This design was run with a modified .lib file in place of the original IHP SG13G2 PDK's. Gate delays, capacitances and power were changed (see the excerpt below), so these are not the results of the original IHP SG13G2. The PDK's .lef, .gds and wire RC files are unchanged.

$ cat src/rtl/ram_n_pkg.sv
// Shared Hack definitions used by the RAM banks: word width and the
// two-state sweep/run encoding.
package hack_pkg;

  localparam int HACK_WORD_W = 16;

  typedef enum logic [0:0] {
    RAM_INIT = 1'b0,
    RAM_RUN  = 1'b1
  } ram_state_t;

endpackage

$ cat src/rtl/ram_n_if.sv
// Access bus of a ram_n bank: write data/enable, address, clear request
// from the memory-map side; read data and ready flag back from the bank.
interface ram_n_if #(
  parameter int WIDTH = hack_pkg::HACK_WORD_W,
  parameter int DEPTH = 8
) ();

  localparam int ADDR_W = $clog2(DEPTH);

  logic [WIDTH-1:0]  in;
  logic              load;
  logic [ADDR_W-1:0] address;
  logic              clr;
  logic [WIDTH-1:0]  out;
  logic              ready;

  modport master (
    output in, load, address, clr,
    input  out, ready
  );

  modport slave (
    input  in, load, address, clr,
    output out, ready
  );

endinterface

$ cat src/rtl/ram_n_register.sv
// Hack register: WIDTH-bit word that captures `in` on a clock edge when
// `load` is high and otherwise holds. No reset; contents are set by the sweep.
module register #(
  parameter int WIDTH = 16
) (
  input  logic             clk,
  input  logic             load,
  input  logic [WIDTH-1:0] in,
  output logic [WIDTH-1:0] out
);

  logic [WIDTH-1:0] r_q;

  // Word storage: capture on load, otherwise hold.
  always_ff @(posedge clk) begin
    if (load) begin
      r_q <= in;
    end else begin
      r_q <= r_q;
    end
  end

  assign out = r_q;

endmodule

$ cat src/rtl/ram_n.sv
// Parametrised Hack RAM bank: DEPTH words of WIDTH bits, combinational read,
// synchronous write, with a zeroing sweep after reset or a clr request.
module ram_n
  import hack_pkg::*;
#(
  parameter int WIDTH = HACK_WORD_W,
  parameter int DEPTH = 8
) (
  input  logic     clk,
  input  logic     rst,
  ram_n_if.slave   bus
);

  localparam int                ADDR_W  = $clog2(DEPTH);
  localparam logic [0:0]        ST_INIT = RAM_INIT;
  localparam logic [0:0]        ST_RUN  = RAM_RUN;
  localparam logic [ADDR_W-1:0] LAST    = ADDR_W'(DEPTH - 1);

  logic [0:0]        r_state;
  logic [ADDR_W-1:0] r_ptr;
  logic              r_ready;
  logic              w_run;
  logic [DEPTH-1:0]  w_load;
  logic [WIDTH-1:0]  w_wdata;
  logic [WIDTH-1:0]  w_word [DEPTH];
  logic [WIDTH-1:0]  w_out;

  // Sweep/run sequencing; ptr wraps naturally because DEPTH is a power of two.
  always_ff @(posedge clk) begin
    if (rst) begin
      r_state <= ST_INIT;
      r_ptr   <= '0;
      r_ready <= 1'b0;
    end else begin
      case (r_state)
        ST_INIT: begin
          r_ptr <= r_ptr + ADDR_W'(1);
          if (r_ptr == LAST) begin
            r_state <= ST_RUN;
            r_ready <= 1'b1;
          end
        end
        ST_RUN: begin
          if (bus.clr) begin
            r_state <= ST_INIT;
            r_ptr   <= '0;
            r_ready <= 1'b0;
          end
        end
        default: begin
          r_state <= ST_INIT;
          r_ptr   <= '0;
          r_ready <= 1'b0;
        end
      endcase
    end
  end

  assign w_run   = (r_state == ST_RUN);
  assign w_wdata = w_run ? bus.in : '0;

  // rst blocks every word write so reset never disturbs array contents.
  for (genvar i = 0; i < DEPTH; i++) begin : g_word
    assign w_load[i] = !rst &
                       ((w_run & bus.load & !bus.clr & (bus.address == ADDR_W'(i))) |
                        (!w_run & (r_ptr == ADDR_W'(i))));

    register #(.WIDTH(WIDTH)) u_reg (
      .clk  (clk),
      .load (w_load[i]),
      .in   (w_wdata),
      .out  (w_word[i])
    );
  end

  // Read mux, forced to zero until the sweep has finished.
  always_comb begin
    w_out = '0;
    if (r_ready) begin
      w_out = w_word[bus.address];
    end else begin
      w_out = '0;
    end
  end

  assign bus.out   = w_out;
  assign bus.ready = r_ready;

endmodule

$ cat src/flat_wrapper.sv
// flat-port wrapper written by rule: the top's interface ports become plain ports
module ram_n_flat import hack_pkg::*;
#(
  parameter int WIDTH = HACK_WORD_W,
  parameter int DEPTH = 8
)
  (clk, rst, bus_in, bus_load, bus_address, bus_clr, bus_out, bus_ready);
  ram_n_if #(.WIDTH(WIDTH), .DEPTH(DEPTH)) bus_i ();
  input  logic clk;
  input  logic rst;
  input wire logic [$bits(bus_i.in)-1:0] bus_in;
  input wire logic [$bits(bus_i.load)-1:0] bus_load;
  input wire logic [$bits(bus_i.address)-1:0] bus_address;
  input wire logic [$bits(bus_i.clr)-1:0] bus_clr;
  output wire logic [$bits(bus_i.out)-1:0] bus_out;
  output wire logic [$bits(bus_i.ready)-1:0] bus_ready;
  assign bus_i.in = bus_in;
  assign bus_i.load = bus_load;
  assign bus_i.address = bus_address;
  assign bus_i.clr = bus_clr;
  assign bus_out = bus_i.out;
  assign bus_ready = bus_i.ready;
  ram_n #(.WIDTH(WIDTH), .DEPTH(DEPTH)) u_core (.clk(clk), .rst(rst), .bus(bus_i));
endmodule
$ cat config.mk
export PLATFORM = ihp-sg13g2
export DESIGN_NAME = ram_n_flat
export DESIGN_NICKNAME = d
export VERILOG_FILES = /design/src/rtl/ram_n_pkg.sv /design/src/rtl/ram_n_if.sv /design/src/rtl/ram_n_register.sv /design/src/rtl/ram_n.sv /design/src/flat_wrapper.sv
export SDC_FILE = /design/constraint.sdc
export NUM_CORES = 1
export LEC_CHECK = 0
export ABC_AREA = 1
export ABC_CLOCK_PERIOD_IN_PS = 2200
export BUFFER_PORTS_ARGS = -buffer_cell sg13g2_buf_2
export CORE_ASPECT_RATIO = 0.9
export CORE_MARGIN = 25
export CORE_UTILIZATION = 65
export DETAILED_ROUTE_END_ITERATION = 7
export GPL_ROUTABILITY_DRIVEN = 1
export LIB_FILES = /design/modified/sg13g2_stdcell_typ_1p20V_25C.lib
export PLACE_DENSITY = 0.95
export SETUP_SLACK_MARGIN = 0.05
export SYNTH_ARGS = -nofsm -noshare
export SYNTH_HDL_FRONTEND = slang
export SYNTH_SLANG_ARGS = --single-unit
$ cat constraint.sdc
create_clock -name clk -period 2.2 [get_ports clk]
set_input_delay 0.44 -clock clk [delete_from_list [all_inputs] [get_ports clk]]
set_output_delay 0.44 -clock clk [all_outputs]
set_load 0.01 [all_outputs]
$ cat ihp-sg13g2_excerpts/config.mk
# Excerpt of ihp-sg13g2/config.mk
# A value set with ?= is a default, which the design's own settings replace.
export DONT_USE_CELLS += \
sg13g2_lgcp_1 \
sg13g2_sighold \
sg13g2_slgcp_1 \
sg13g2_dfrbp_2
export CORE_MARGIN ?= 17.5
export PLACE_DENSITY ?= 0.65
export MIN_ROUTING_LAYER    ?= Metal2
export MAX_ROUTING_LAYER    ?= Metal5
$ cat ihp-sg13g2_excerpts/tech.lef
# Excerpt of ihp-sg13g2/lef/sg13g2_tech.lef
LAYER Metal1
  TYPE ROUTING ;
  DIRECTION HORIZONTAL ;
  PITCH 0.42 ;
  WIDTH 0.16 ;
END Metal1
LAYER Metal2
  TYPE ROUTING ;
  DIRECTION VERTICAL ;
  PITCH 0.48 ;
  WIDTH 0.20 ;
END Metal2
LAYER Metal3
  TYPE ROUTING ;
  DIRECTION HORIZONTAL ;
  PITCH 0.42 ;
  WIDTH 0.20 ;
END Metal3
LAYER Metal4
  TYPE ROUTING ;
  DIRECTION VERTICAL ;
  PITCH 0.48 ;
  WIDTH 0.20 ;
END Metal4
LAYER Metal5
  TYPE ROUTING ;
  DIRECTION HORIZONTAL ;
  PITCH 0.42 ;
  WIDTH 0.20 ;
END Metal5
# Excerpt of ihp-sg13g2/lef/sg13g2_stdcell.lef
SITE CoreSite
  CLASS CORE ;
  SIZE 0.48 BY 3.78 ;
END CoreSite
$ cat ihp-sg13g2_excerpts/setRC.tcl
# Excerpt of ihp-sg13g2/setRC.tcl
# kohm/um and pF/um, for estimates until the routed wires are extracted.
set_layer_rc -layer Metal2 -resistance 2.53519E-03 -capacitance 1.69121E-04
set_layer_rc -layer Metal3 -resistance 1.54329E-03 -capacitance 1.82832E-04
set_layer_rc -layer Metal4 -resistance 6.31424E-04 -capacitance 1.66454E-04
set_layer_rc -layer Metal5 -resistance 6.84051E-04 -capacitance 8.57431E-05
set_wire_rc -signal -resistance 2.07259E-03 -capacitance 1.73072E-04
set_wire_rc -clock -resistance 2.48603E-03 -capacitance 1.44812E-04
$ cat ihp-sg13g2_excerpts/modified/cells.lib
/* modified .lib: these are not the original PDK's values */
/* An excerpt, not the whole library; the values are the modified ones that the flow read. Cells:
   for some kinds of gate, the type with the most instances after synthesis of run 1. Some cells of
   the worst setup path after layout of run 1 are included. Delay tables are given for some arcs of
   that path, cut to the rows and columns near its slews and loads. Further tables are examples,
   with their first few index points only. Everything else is left out. */
/* /design/modified/sg13g2_stdcell_typ_1p20V_25C.lib (modified) */
library (sg13g2_stdcell_typ_1p20V_25C) {
  delay_model : table_lookup;
  capacitive_load_unit (1,pf);
  leakage_power_unit : "1pW";
  time_unit : "1ns";
  voltage_unit : "1V";
  nom_voltage : 1.2;
  power_lut_template (POWER_7x7ds1) {
    variable_1 : input_transition_time;
    variable_2 : total_output_net_capacitance;
  }
  lu_table_template (TIMING_DELAY_7x7ds1) {
    variable_1 : input_net_transition;
    variable_2 : total_output_net_capacitance;
  }
  power_lut_template (passive_POWER_7x1ds1) {
    variable_1 : input_transition_time;
  }
  cell (sg13g2_a21oi_1) {
    area : 9.072;
    cell_leakage_power : 228.954;
    pin (Y) {
      direction : "output";
      function : "!((A1*A2)+B1)";
      timing () {
        related_pin : "A2";
        timing_sense : negative_unate;
        timing_type : combinational;
        cell_fall (TIMING_DELAY_7x7ds1) {
          index_1 ("0.0186, 0.0966, 0.174");
          index_2 ("0.001, 0.0234");
          values ( \
            "0.0327948, 0.103682", \
            "0.0543939, 0.131687", \
            "0.0685919, 0.155942" \
          );
        }
      }
      internal_power () {
        related_pin : "B1";
        rise_power (POWER_7x7ds1) {
          index_1 ("0.0186, 0.0966, 0.174");
          index_2 ("0.001, 0.0234, 0.039");
          values ( \
            "0.00108034, 0.00129589, 0.00127601", \
            "0.00105171, 0.001176, 0.00119914", \
            "0.00112589, 0.00113913, 0.00116779" \
          );
        }
      }
    }
    pin (A1) {
      direction : "input";
      capacitance : 0.00334545;
    }
    pin (A2) {
      direction : "input";
      capacitance : 0.00338493;
    }
    pin (B1) {
      direction : "input";
      capacitance : 0.0031949;
    }
  }
  cell (sg13g2_buf_1) {
    area : 7.2576;
    cell_leakage_power : 308.888;
    pin (X) {
      direction : "output";
      function : "A";
      timing () {
        related_pin : "A";
        timing_sense : positive_unate;
        timing_type : combinational;
        cell_rise (TIMING_DELAY_7x7ds1) {
          index_1 ("0.0966, 0.174, 0.3294, 0.6408");
          index_2 ("0.001, 0.0234, 0.039, 0.0648");
          values ( \
            "0.0680389, 0.122367, 0.158157, 0.217046", \
            "0.0851062, 0.140039, 0.175761, 0.234749", \
            "0.108985, 0.166217, 0.201873, 0.260594", \
            "0.141086, 0.204187, 0.239536, 0.298182" \
          );
        }
      }
    }
    pin (A) {
      direction : "input";
      capacitance : 0.00319138;
    }
  }
  cell (sg13g2_dfrbpq_1) {
    area : 48.9888;
    cell_leakage_power : 1403.92;
    pin (Q) {
      direction : "output";
      function : "IQ";
      timing () {
        related_pin : "CLK";
        timing_sense : non_unate;
        timing_type : rising_edge;
        cell_rise (TIMING_DELAY_7x7ds1) {
          index_1 ("0.0186, 0.0966, 0.174");
          index_2 ("0.001, 0.0234, 0.039");
          values ( \
            "0.0969134, 0.137365, 0.164221", \
            "0.120207, 0.161015, 0.187943", \
            "0.136122, 0.176855, 0.203776" \
          );
        }
      }
    }
    pin (CLK) {
      direction : "input";
      capacitance : 0.00276968;
      internal_power () {
        rise_power (passive_POWER_7x1ds1) {
          index_1 ("0.0186, 0.0966");
          values ( \
            "0.00662808, 0.0063963" \
          );
        }
      }
    }
    pin (D) {
      direction : "input";
      capacitance : 0.00141962;
    }
    pin (RESET_B) {
      direction : "input";
      capacitance : 0.00508666;
    }
    ff (IQ,IQN) {
      clear : "RESET_B'";
      clocked_on : "CLK";
      next_state : "D";
    }
  }
  cell (sg13g2_inv_1) {
    area : 5.4432;
    cell_leakage_power : 115.926;
    pin (Y) {
      direction : "output";
      function : "!(A)";
      timing () {
        related_pin : "A";
        timing_sense : negative_unate;
        timing_type : combinational;
        cell_rise (TIMING_DELAY_7x7ds1) {
          index_1 ("0.0186, 0.0966, 0.174");
          index_2 ("0.001, 0.0234, 0.039");
          values ( \
            "0.0108993, 0.0449954, 0.0679126", \
            "0.0211117, 0.0675109, 0.0913413", \
            "0.0262134, 0.0853459, 0.111956" \
          );
        }
      }
    }
    pin (A) {
      direction : "input";
      capacitance : 0.00349829;
    }
  }
  cell (sg13g2_nand2_1) {
    area : 7.2576;
    cell_leakage_power : 185.24;
    pin (Y) {
      direction : "output";
      function : "!(A*B)";
      timing () {
        related_pin : "A";
        timing_sense : negative_unate;
        timing_type : combinational;
        cell_rise (TIMING_DELAY_7x7ds1) {
          index_1 ("0.0186, 0.0966, 0.174");
          index_2 ("0.001, 0.0234");
          values ( \
            "0.0186288, 0.0712254", \
            "0.0358386, 0.106201", \
            "0.044427, 0.133913" \
          );
        }
        cell_fall (TIMING_DELAY_7x7ds1) {
          index_1 ("0.0186, 0.0966");
          index_2 ("0.001, 0.0234");
          values ( \
            "0.0247224, 0.101796", \
            "0.0434036, 0.135791" \
          );
        }
      }
      internal_power () {
        related_pin : "B";
        rise_power (POWER_7x7ds1) {
          index_1 ("0.0186, 0.0966");
          index_2 ("0.001, 0.0234, 0.039");
          values ( \
            "0.00128516, 0.00138236, 0.0013661", \
            "0.00118465, 0.00129268, 0.0012961" \
          );
        }
      }
    }
    pin (A) {
      direction : "input";
      capacitance : 0.00279935;
    }
    pin (B) {
      direction : "input";
      capacitance : 0.00288878;
    }
  }
  cell (sg13g2_nor2_1) {
    area : 7.2576;
    pin (Y) {
      direction : "output";
      function : "!(A+B)";
      timing () {
        related_pin : "B";
        timing_sense : negative_unate;
        timing_type : combinational;
        cell_rise (TIMING_DELAY_7x7ds1) {
          index_1 ("0.0186, 0.0966");
          index_2 ("0.001, 0.0234");
          values ( \
            "0.0294183, 0.139344", \
            "0.0484042, 0.168646" \
          );
        }
      }
    }
    pin (A) {
      direction : "input";
      capacitance : 0.00316231;
    }
    pin (B) {
      direction : "input";
      capacitance : 0.00303582;
    }
  }
  cell (sg13g2_nor2b_1) {
    area : 9.072;
    cell_leakage_power : 179.756;
    pin (Y) {
      direction : "output";
      function : "!(A+!B_N)";
    }
    pin (A) {
      direction : "input";
      capacitance : 0.00304042;
    }
    pin (B_N) {
      direction : "input";
      capacitance : 0.00235657;
    }
  }
  cell (sg13g2_o21ai_1) {
    area : 9.072;
    cell_leakage_power : 352.059;
    pin (Y) {
      direction : "output";
      function : "!((A1+A2)*B1)";
      timing () {
        related_pin : "A1";
        timing_sense : negative_unate;
        timing_type : combinational;
        cell_rise (TIMING_DELAY_7x7ds1) {
          index_1 ("0.0186, 0.0966");
          index_2 ("0.001, 0.0234, 0.039");
          values ( \
            "0.0421101, 0.140885, 0.20852", \
            "0.0600694, 0.1613, 0.229113" \
          );
        }
      }
    }
    pin (A1) {
      direction : "input";
      capacitance : 0.00495618;
    }
    pin (A2) {
      direction : "input";
      capacitance : 0.00491068;
    }
    pin (B1) {
      direction : "input";
      capacitance : 0.00471816;
    }
  }
  cell (sg13g2_tiehi) {
    area : 7.2576;
    cell_leakage_power : 169.553;
    pin (L_HI) {
      direction : "output";
      function : "1";
    }
  }
}
# results with the modified .lib
[Word-level counts from Yosys, hierarchy flattened]
Cells that the tools add are included.
Word-level totals
  flip-flop bits (word level): 133
  output and inout bits: 17
  logic and storage cells: 84
  input bits: 23
Cells by class
  $lt $le $gt $ge: 1
  bitwise logic cells: 36
  add/sub/neg operators: 1
  reductions and logical operators: 6
  equal/unequal tests: 16
  mux-type cells: 13
Operator list (count)
  2-to-1 mux 16 bit: 4
  binary-select mux 16 bit (select 3 bit): 1
  bitwise AND 1 bit: 26
  equality test 3 bit, second input constant: 8
  equality test 3 x 2 -> 1 bit, second input constant: 4
  OR 1 bit: 8
  equality test 3 x 1 -> 1 bit, second input constant: 2
  logical NOT 3 bit: 2
  case mux 3 bit (2 select lines): 1
  greater-or-equal comparator 4 bit, second input constant: 1
  2-to-1 mux 1 bit: 4
  inverter 3 -> 4 bit: 1
  case mux 1 bit (2 select lines): 2
  adder 3 x 1 -> 3 bit, second input constant: 1
  logical NOT 1 bit: 3
  2-to-1 mux 3 bit: 1
  != test 2 x 1 -> 1 bit, second input constant: 1
  != test 2 bit, second input constant: 1
  AND reduction 2 bit: 1
  inverter 1 bit: 1

[Logic depth before layout (Yosys ltp)]
Gate-level depths: netlist of run 1.
  depth in word-level cells: 5
  mapped depth: 11
  depth with buffers taken out: 8

[Cells and area by module]
Synthesis of run 1 repeated with hierarchy kept, for this count alone.
Unflattened totals
  cells, all modules: 916
  area total of the unflattened synthesis: 14037.9 µm²
By module, submodules not included
  register: instances 8, area an instance 1328.1 µm², cells each 68, seq. area each 783.8 µm²
  ram_n: instances 1, area an instance 3412.7 µm², cells each 372, seq. area each 244.9 µm²

[Worst setup path before layout of run 1]
No wires, ideal clock.
  path type: input -> output
  from: input bus_address[0]
  to: output bus_out[0]
  setup slack: 0.834 ns
  data required time: 1.760 ns
  data arrival time: 0.926 ns
  path buffers: 2
  cell stages on the path: 8
  cell sequence: nand2_1 > buf_2 > inv_4 > buf_1 > a22oi_1 > nand2_1 > nand2_1 > nor2_1
On the way
  longest elaborated chain between the ends: 5
RTL lines
  start: declaration: RTL line flat_wrapper.sv:13  | input wire logic [$bits(bus_i.address)-1:0] bus_address;
  inverter 3 -> 4 bit (not written as such): RTL line ram_n.sv:80  | w_out = w_word[bus.address];
  binary-select mux 16 bit (select 3 bit): RTL line ram_n.sv:80
  2-to-1 mux 16 bit (not written as such) (2 in a row): RTL line ram_n.sv:80
  2-to-1 mux 16 bit: RTL line ram_n.sv:79  | if (r_ready) begin
  end: declaration: RTL line flat_wrapper.sv:15  | output wire logic [$bits(bus_i.out)-1:0] bus_out;
Every way passes these cells. The select of a mux whose other input is x is not followed.

[Worst setup path after layout of run 1]
  from: input bus_address[1]
  to: output bus_out[1]
Same word-level chain as after synthesis.

[The excerpt's cells in the synthesized netlist of run 1]
Cells by type
  nand2_1: count 181, area 1313.6 µm²
  dfrbpq_1: count 133, area 6515.5 µm²
  inv_1: count 44, area 239.5 µm²
  a21oi_1: count 32, area 290.3 µm²
  buf_1: count 28, area 203.2 µm²
  nor2b_1: count 22, area 199.6 µm²
  o21ai_1: count 22, area 199.6 µm²
  nor2_1: count 9, area 65.3 µm²
  tiehi: count 1, area 7.3 µm²
  types not in the excerpt (14): count 396, area 4248.6 µm²
  all cells: count 868, area 13282.5 µm²

[Cell delays on the worst setup path of the routed design of run 1]
Extracted parasitics: loads include the wires, and delays are computed at the effective capacitance, not at the whole load.
Launch
  path type: input -> output
  arrival at the input port: 0.4400 ns
Arcs
  buf_2: pins A to X, edge in and out fall to fall, wire delay to the input 0.0001 ns, slew at the input 0.0002 ns, fanout 4, load capacitance 0.0244 pF, cell delay 0.0684 ns
  nor2_1: pins A to Y, edge in and out fall to rise, wire delay to the input 0.0003 ns, slew at the input 0.0400 ns, fanout 2, load capacitance 0.0147 pF, cell delay 0.1076 ns
  buf_1: pins A to X, edge in and out rise to rise, wire delay to the input 0.0002 ns, slew at the input 0.1136 ns, fanout 8, load capacitance 0.0624 pF, cell delay 0.2144 ns
  buf_1: pins A to X, edge in and out rise to rise, wire delay to the input 0.0006 ns, slew at the input 0.2119 ns, fanout 5, load capacitance 0.0359 pF, cell delay 0.1745 ns
  a21oi_1: pins A2 to Y, edge in and out rise to fall, wire delay to the input 0.0006 ns, slew at the input 0.1249 ns, fanout 1, load capacitance 0.0112 pF, cell delay 0.0962 ns
  nand2_1: pins A to Y, edge in and out fall to rise, wire delay to the input 0.0002 ns, slew at the input 0.0676 ns, fanout 1, load capacitance 0.0039 pF, cell delay 0.0377 ns
  nand2_1: pins A to Y, edge in and out rise to fall, wire delay to the input 0.0000 ns, slew at the input 0.0312 ns, fanout 1, load capacitance 0.0129 pF, cell delay 0.0700 ns
  nor2_1: pins B to Y, edge in and out fall to rise, wire delay to the input 0.0003 ns, slew at the input 0.0782 ns, fanout 1, load capacitance 0.0070 pF, cell delay 0.0756 ns
  buf_2: pins A to X, edge in and out rise to rise, wire delay to the input 0.0001 ns, slew at the input 0.0685 ns, fanout 1, load capacitance 0.0144 pF, cell delay 0.0826 ns
End of the path
  data arrival time: 1.3696 ns
  data required time: 1.7600 ns
  setup slack: 0.3904 ns

# results with the modified .lib
==> results of run 1 <==
-- how the worst max path moves through the flow --
stage	startpoint	to	depth (start not counted)
2_1_floorplan	bus_address[0]	bus_out[0]	8
3_3_place_gp	bus_address[1]	bus_out[9]	10
3_5_place_dp	bus_address[2]	bus_out[13]	9
4_1_cts	bus_address[1]	bus_out[9]	10
5_1_grt	bus_address[1]	bus_out[9]	10
6_report	bus_address[1]	bus_out[1]	9
-- metrics by stage --
step / util / hold WS [ns] / total power (uW) / instance area [um2]
6_report: 0.804 / 0.183 / 4500 / 16000
5_1_grt: 0.804 / 0.192 / 4630 / 16000
4_1_cts: 0.804 / 0.185 / 4470 / 16000
3_5_place_dp: 0.727 / 0.181 / 2220 / 14400
3_3_place_gp: 0.727 / 0.179 / 2210 / 14400
2_1_floorplan: - / 0.172 / 2160 / 14200
-- critical path: stages --
cell and delay, ns:
buf_2 0.07, nor2_1 0.11, buf_1 0.21, buf_1 0.17, a21oi_1 0.10, nand2_1 0.04
nand2_1 0.07, nor2_1 0.08, buf_2 0.08
-- cell families (layout without fill, tap and decap cells) --
| family | Yosys count | in the layout |
|---|---|---|
| other | 1 | 133 |
| buffers and inverters | 108 | 225 |
| AO/OA/AOI/OAI | 75 | 75 |
| AND/OR/NAND/NOR | 551 | 551 |
| flip-flops | 133 | 133 |
-- cells in the final DEF, fill, tap and decap left out --
cell        n
a21oi_1    32
a221oi_1    1
a22oi_1    20
buf_1      87
buf_16     16
buf_2      41
buf_8      33
dfrbpq_1  133
inv_1      44
inv_2       2
inv_4       2
nand2_1   181
nand2_2   179
nand3_1   147
nand4_1     5
nor2_1      9
nor2_2      1
nor2b_1    22
nor2b_2     1
nor3_1      1
nor4_1      5
o21ai_1    22
tiehi     133
-- power breakdown --
| part | total, uW | internal (uW) | switching, uW |
|---|---|---|---|
| clock | 2270 | 1200 | 1070 |
| combinational | 230 | 35.1 | 194 |
| sequential | 2000 | 1990 | 11.6 |
| total | 4500 | 3220 | 1270 |
-- per-layer routing --
layer	vias to the layer above	wire length (um)
Metal4	10	3280
Metal3	439	12600
Metal1	3284	-
Metal2	3064	14400
Metal5	-	59
-- area by class of cell --
class                      instances  area (um2)
sequential                       133        6520
clock buffer                      54        1540
fill                             745        3890
tie                              133         965
timing repair buffer             123         967
multi-input combinational        626        5720
inverter                          48         276
-- registers in the layout (all words and copies together) (netlist names) --
name,cells
u_core.r_state,1
u_core.bus.ready,1
u_core.r_ptr,3
u_core.g_word.u_reg.out,128
==> impl_metrics.ini, run 1 <==
[finish]
fin_nets = 1137
antennaDiodeCount = 0
layout.cells.non_filler = 1117
layout-drive-gt1-share = 0.246
area_delta_synth_final_pct = 20.4

[setup_path]
r2r-end = u_core.g_word[1].u_reg.out[3]$_DFFE_PP_
worst_ep_arrival_time_ns = 1.37
critPathKind = input pin to primary output
start_kind = input pin
r2r_start = u_core.r_state$_SDFF_PP0_
reg2regPathDepth = 8
required_ns = 1.76
worstSetupEndpointType = primary output
critPathMaxFanout = 8
r2r_slack_ns = 1.02

[grt]
metal3_usage = 0.167
metal2_usage = 0.280
overflow = 0
grt_use_metal4 = 0.0160
grt_pass1_wl_um = 47200
grtUsageTotal = 0.112
grt_pass1_vias = 6785
top_usage_layer = Metal2
grt_max_degree = 17
antenna_found_initial = 0

[place]
dp_cells = 1063
dp_hpwl_um = 21100
pre_cts_slack_ns = 0.458
io_buffers = 39
gp_congestion = 0.508

[timing]
rsz0062_at_grt = false
clock.fmax_ghz = 0.553
hold_violations = 0
period_minus_slack_ns = 1.81
worst_slack_ns = 0.390
drv_fanout = 1
tns_ns = 0
max_slew_margin = 0.891
finalSetupViolCount = 0
finalCritPeriodShare = 0.823
maxSlewViolCount = 0
fin_skew_ns = 0.0151
worstMarginPinSlew_ns = 0.273

[floorplanning]
die_x_um = 201
die-height_um = 186
row_count = 35
n_tap_cell = 0
dieArea_um2 = 37300
io_pins = 40
start_util = 0.668
core_region_area_um2 = 19900

[route]
drtIter0Drc = 678
routed_wl_um = 30400
ant_nets = 0
viasPerCell = 6.09
num_vias = 6797
wl_per_cell_um = 27.2
drc = 0
firstDrtPassIters = 5

[synthesis]
yosysMostFrequentCell = nand2_1
synth.area.top_cells = dfrbpq_1 (49%), nand2_2 (15%), nand3_1 (10%)
syn_area_um2 = 13300
syn_area_per_cell_um2 = 15.3
synth.distinct_cells = 23
synth_flop_cell = dfrbpq_1
netlist_instances = 868
synthMuxAreaShare = 0
synth_comb_area_leader = simple AND/OR/NAND/NOR gates
synth_compound_area_frac = 0.0543
yosysTopAreaCell = dfrbpq_1
synth_warnings = 1
synth.top_cells.by_count = nand2_1 (181), nand2_2 (179), nand3_1 (147)
synth-seq-cells = 133
synth_xor_area_frac = 0
synth.top_cell.area_share = 0.491
seq_area_frac_synth = 0.491
synth-simple-area-share = 0.377

[cts]
cts_tree = built
clock_latency_ns = 0.35
cts_hold_buf = 0
cts_buffer_depth = 3
clkSinkCount = 133
cts_setup_buffers = 0
cts_root_buf = buf_8
htreeDepth = 5
numCtsBuffers = 49
cts-resized-gates = 0
clk_pin_slew_ns = 0.02

[power_and_ir_drop]
cellPowerDensity_nw_per_um2 = 281
max-vdd-ir-drop_v = 0.00787
power.leakage_uw = 1.00

[min_path]
hold_end = u_core.g_word[6].u_reg.out[9]$_DFFE_PP_
hold_path_startpoint = u_core.g_word[6].u_reg.out[9]$_DFFE_PP_
holdPathStages = 2
min_path_type = flop to flop

[status]
violations = fanout limit
status = finished, violations left

[run]
max-cap-violations = 0
Note: power is estimated with default switching activity, not from simulation.
==> run 2, diff against run 1 <==
--- a/config.mk
+++ b/config.mk
@@ -5,16 +5,16 @@
 export SDC_FILE = /design/constraint.sdc
 export NUM_CORES = 1
 export LEC_CHECK = 0
-export ABC_AREA = 1
-export ABC_CLOCK_PERIOD_IN_PS = 2200
+export ABC_AREA = 0
+export ABC_CLOCK_PERIOD_IN_PS = 1500
 export BUFFER_PORTS_ARGS = -buffer_cell sg13g2_buf_2
 export CORE_ASPECT_RATIO = 0.9
 export CORE_MARGIN = 25
-export CORE_UTILIZATION = 65
+export CORE_UTILIZATION = 54
 export DETAILED_ROUTE_END_ITERATION = 7
 export GPL_ROUTABILITY_DRIVEN = 1
 export LIB_FILES = /design/modified/sg13g2_stdcell_typ_1p20V_25C.lib
-export PLACE_DENSITY = 0.95
+export PLACE_DENSITY = 0.89
 export SETUP_SLACK_MARGIN = 0.05
 export SYNTH_ARGS = -nofsm -noshare
 export SYNTH_HDL_FRONTEND = slang
==> constraint.sdc (replaced) <==
create_clock -name clk -period 1.5 [get_ports clk]
set_input_delay 0.3 -clock clk [delete_from_list [all_inputs] [get_ports clk]]
set_output_delay 0.3 -clock clk [all_outputs]
set_load 0.01 [all_outputs]
# results with the modified .lib
==> run 2 against run 1 <==
Against the previous run: the flow still finishes with violations (fanout limit); setup slack got worse by 0.19 ns; combinational power is 6% higher; count of clock-buffer cells in the layout is the same; via count decreased by 42%; clock skew is 0.0014 ns lower; critical endpoint is now bus_out[9]; largest cell class unchanged; global-route usage shrank 4.1 points; non-clock buffer count is 43 lower; first-iteration DRC count is 74% lower; final cell count decreased by 41%.
==> impl_metrics.ini, run 2 <==
[status]
status = finished, violations left
violations = fanout limit

[synthesis]
synth_warnings = 1
synth.area.top_cells = dfrbpq_1 (57%), mux2_1 (20%), mux4_1 (11%)
yosysTopAreaCell = dfrbpq_1
synth_flop_cell = dfrbpq_1
synth.top_cells.by_count = dfrbpq_1 (133), mux2_1 (128), mux4_1 (32)
netlist_instances = 438
yosysMostFrequentCell = dfrbpq_1
synth.distinct_cells = 26
syn_area_um2 = 11500
seq_area_frac_synth = 0.566
synth-seq-cells = 133
synth.top_cell.area_share = 0.566
syn_area_per_cell_um2 = 26.3

[power_and_ir_drop]
p_sw_frac = 0.259
p_clk_frac = 0.509
p_seq_frac = 0.453
fin_total_pwr_uw = 6410
p_int_uw = 4750
power_switching_uw = 1660
max-vdd-ir-drop_v = 0.00422
pwr-share-comb = 0.038
cellPowerDensity_nw_per_um2 = 451
power.leakage_uw = 1.46

[place]
gp_congestion = 0.470
dp_hpwl_um = 14700
io_buffers = 39

[min_path]
min_path_type = input pin to flop
hold_path_startpoint = rst

[timing]
max_slew_margin = 0.849
tns_ns = 0
finalCritPeriodShare = 0.867
period_minus_slack_ns = 1.30
hold_violations = 0
rsz0062_at_grt = false
maxSlewViolCount = 0
drv_fanout = 1
whs_ns = 0.104
clock.fmax_ghz = 0.769
finalSetupViolCount = 0
fin_skew_ns = 0.0137
worstMarginPinSlew_ns = 0.378

[finish]
final.fill_count = 869
postLayoutCoreUtil = 0.681
layout-drive-gt1-share = 0.179
multiInputGateArea_um2 = 4310
fin_nets = 675
final_cell_mix = dfrbpq_1 (133), tiehi (133), mux2_1 (128)
regArea_um2 = 6520
area_delta_synth_final_pct = 23.3
antennaDiodeCount = 0
largest_register_ffs = 128

[setup_path]
worstSetupEndpointType = primary output
cp_slowest_cell = and2_1
start_kind = flop
crit_path_start = u_core.bus.ready$_SDFFE_PP0P_
worst_ep_arrival_time_ns = 1.00
required_ns = 1.20
critPathMaxFanout = 7
path_common_cell = buf_2
crit_chain = and2_1, buf_2, a22oi_1, inv_1, buf_2
critPathBufInv = 3
critPathKind = flop to primary output
r2r_start = u_core.r_state$_SDFF_PP0_
cpLargestDelayFamily = buffers and inverters
max_stage_delay_ns = 0.21

[run]
max-cap-violations = 0

[cts]
cts_buffer_depth = 3
clk_pin_slew_ns = 0.02
clock_latency_ns = 0.34
numCtsBuffers = 49
cts_tree = built
clkSinkCount = 133
cts_setup_buffers = 0
cts_root_buf = buf_8
htreeDepth = 5

[route]
drt-metal2-wl_um = 11400
wl_metal3_um = 8160
wl_per_cell_um = 30.8
num_vias = 3956
drc = 0
firstDrtPassIters = 4
ant_nets = 0
drtIter0Drc = 174
routed_wl_um = 20200
viasPerCell = 6.04
dr_wl_metal4_um = 627

[floorplanning]
dieArea_um2 = 38400
io_pins = 40
die_x_um = 204
row_count = 36
n_tap_cell = 0
core_region_area_um2 = 20800
start_util = 0.553
die-height_um = 189

[grt]
grt_pass1_vias = 4272
grt_pass1_wl_um = 31200
grt_max_degree = 17
overflow = 0
antenna_found_initial = 0
grtUsageTotal = 0.0717
[run 2: worst paths after layout]
path / slack [ns] / to / depth (start not counted)
min reg2reg: 0.18 / u_core.g_word[3].u_reg.out[5]$_DFFE_PP_ / 1
max reg2reg: 0.44 / u_core.g_word[1].u_reg.out[10]$_DFFE_PP_ / 6
min: 0.10 / u_core.r_state$_SDFF_PP0_ / 2
max: 0.20 / bus_out[9] / 5
[run 2: layout make-up]
type	instances	area share
Clock buffer	54	0.109
Inverter	17	0.00652
Multi-Input combinational cell	238	0.303
Sequential cell	133	0.459
Tie cell	133	0.0680
Timing Repair Buffer	80	0.0546
[run 2: metal layers]
metal,share of wire,vias up,GRT usage
Metal4,0.031,0,0.000908
Metal2,0.56,1855,0.191
Metal1,-,2017,-
Metal5,0,-,0
Metal3,0.40,84,0.104
[run 2: repair_timing]
item	in CTS	in global routing
hold endpoints to repair	0	0
hold buffers	0	0
resized for setup	0	1
setup endpoints to repair	0	9
[run 2: logic make-up after synthesis]
logic type             after synthesis  synth area share
muxes                              160             0.308
DFF                                133             0.566
buffers and inverters               66            0.0599
and+or+nand+nor                     47            0.0378
AOI/OAI and AO/OA                   31            0.0283
other                                1          0.000630
[run 2: power groups by stage]
stage / Combinational, uW / Sequential, uW / Clock, uW
floorplan: 187 / 2920 / 0
global placement: 229 / 2920 / 0
detailed placement: 233 / 2920 / 0
CTS: 234 / 2900 / 3290
global route: 263 / 2900 / 3470
finish: 244 / 2900 / 3260
[run 2: per-stage QoR]
stage,cell area [um2],std cells,worst slack (ns)
detailed placement,12700,601,0.243
global route,14200,655,0.124
global placement,12700,601,0.251
CTS,14200,655,0.0929
floorplan,12500,570,0.352
finish,14200,655,0.199
==> run 3, diff against run 2 <==
--- a/config.mk
+++ b/config.mk
@@ -9,7 +9,6 @@
 export ABC_CLOCK_PERIOD_IN_PS = 1500
 export BUFFER_PORTS_ARGS = -buffer_cell sg13g2_buf_2
 export CORE_ASPECT_RATIO = 0.9
-export CORE_MARGIN = 25
 export CORE_UTILIZATION = 54
 export DETAILED_ROUTE_END_ITERATION = 7
 export GPL_ROUTABILITY_DRIVEN = 1
# results with the modified .lib
==> run 3 against run 2 <==
Against the previous run: the run still ends with fanout limit unresolved; sequential power is essentially flat; critical path depth is the same; wire length grew 10%; clock skew shrank 0.0050 ns; non-clock buffer count grew 2; critical path type unchanged; highest routed layer unchanged.
==> impl_metrics.ini, run 3 (same netlist as run 2, synthesis figures left out) <==
[status]
status = finished, violations left
violations = fanout limit

[finish]
layout-drive-gt1-share = 0.161
final.fill_count = 841
fin_nets = 677
stdcell_area_um2 = 14200
largest_register_ffs = 128
antennaDiodeCount = 0
postLayoutCoreUtil = 0.679
final_cell_mix = dfrbpq_1 (133), tiehi (133), mux2_1 (128)
area_delta_synth_final_pct = 23.2

[setup_path]
required_ns = 1.20
cpLargestDelayFamily = buffers and inverters
start_kind = flop
critPathMaxFanout = 6
critPathKind = flop to primary output
worst_ep_arrival_time_ns = 1.06
cp_slowest_cell = nor2b_1
crit_chain = nor2b_1, buf_2, a22oi_1, inv_1, buf_2
worstSetupEndpointType = primary output
path_common_cell = buf_2
critPathBufInv = 3
max_stage_delay_ns = 0.22

[timing]
clock.fmax_ghz = 0.737
period_minus_slack_ns = 1.36
drv_fanout = 1
tns_ns = 0
finalCritPeriodShare = 0.905
max_slew_margin = 0.881
finalSetupViolCount = 0
fin_skew_ns = 0.00871
whs_ns = 0.0996
hold_violations = 0
maxSlewViolCount = 0
worstMarginPinSlew_ns = 0.298
worst_slack_ns = 0.143
rsz0062_at_grt = false

[grt]
grtUsageTotal = 0.0926
grt_max_degree = 17
grt_pass1_wl_um = 34200
overflow = 0
antenna_found_initial = 0
grt_pass1_vias = 4522

[route]
wl_per_cell_um = 33.9
routed_wl_um = 22300
viasPerCell = 6.33
drtIter0Drc = 258
ant_nets = 0
num_vias = 4157
drc = 0
firstDrtPassIters = 4

[floorplanning]
n_tap_cell = 0
dieArea_um2 = 32800
die_x_um = 189
io_pins = 40
row_count = 36
core_region_area_um2 = 20900
die-height_um = 174
start_util = 0.551

[cts]
clock_latency_ns = 0.34
cts_buffer_depth = 3
numCtsBuffers = 49
cts-resized-gates = 0
cts_tree = built
cts_root_buf = buf_8
htreeDepth = 5
clk_pin_slew_ns = 0.02
cts_hold_buf = 0
cts_setup_buffers = 0
clkSinkCount = 133

[power_and_ir_drop]
p_int_uw = 4750
power.leakage_uw = 1.49
p_sw_frac = 0.266
pwr-share-comb = 0.038
max-vdd-ir-drop_v = 0.00333
p_seq_frac = 0.449
power_switching_uw = 1720
cellPowerDensity_nw_per_um2 = 456
p_clk_frac = 0.513

[place]
pre_cts_slack_ns = 0.245
dp_hpwl_um = 14200
gp_congestion = 0.475
postPlaceCellArea_um2 = 12600
io_buffers = 39

[run]
max-cap-violations = 0

[min_path]
min_path_type = input pin to flop
==> run 3: cell count changes in the layout (fill, tap and decap cells not counted), sizes merged <==
cell	change
buf	+2
==> run 3: power by group through the flow <==
stage	logic (uW)	registers [uW]	clock network [uW]
6_report	249	2900	3320
5_1_grt	267	2900	3500
4_1_cts	235	2900	3320
3_5_place_dp	231	2920	0
3_3_place_gp	229	2920	0
2_1_floorplan	187	2920	0
==> run 3: worst paths after layout <==
kind / from / endpoint / slack, ns / cells after the start
hold / removal: rst / u_core.r_state$_SDFF_PP0_ / 0.1 / 2
setup reg to reg: u_core.r_state$_SDFF_PP0_ / u_core.g_word[3].u_reg.out[9]$_DFFE_PP_ / 0.45 / 5
hold reg to reg: u_core.g_word[1].u_reg.out[4]$_DFFE_PP_ / u_core.g_word[1].u_reg.out[4]$_DFFE_PP_ / 0.18 / 1
setup / recovery: u_core.bus.ready$_SDFFE_PP0P_ / bus_out[8] / 0.14 / 5
==> run 3: final cells by class <==
cell class,count,area (um2),share of cell area
repair buffers,82,764,0.0539
tie cells,133,965,0.0681
inverters,17,92.5,0.00652
flip-flops and latches,133,6520,0.459
clock buffers,54,1540,0.109
multi-input cells,238,4310,0.304
==> run 3: metal layers <==
metal / global-route usage / up-vias / wire [um]
Metal1: - / 2020 / -
Metal2: 0.250 / 2004 / 12400
Metal3: 0.131 / 133 / 8840
Metal4: 0.00406 / 0 / 1010
Metal5: 0 / - / 0
==> run 3: per-stage QoR <==
stage	cells	total power (uW)
final	657	6470
after global routing	657	6670
after CTS	657	6460
after detailed placement	603	3150
after global placement	603	3150
after floorplan	570	3110
==> run 3: worst reg2reg max path: stages (launching register included) <==
cell      delay, ns
dfrbpq_1       0.17
nor2b_2        0.17
and3_2         0.16
a21o_1         0.20
buf_1          0.18
mux2_1         0.10
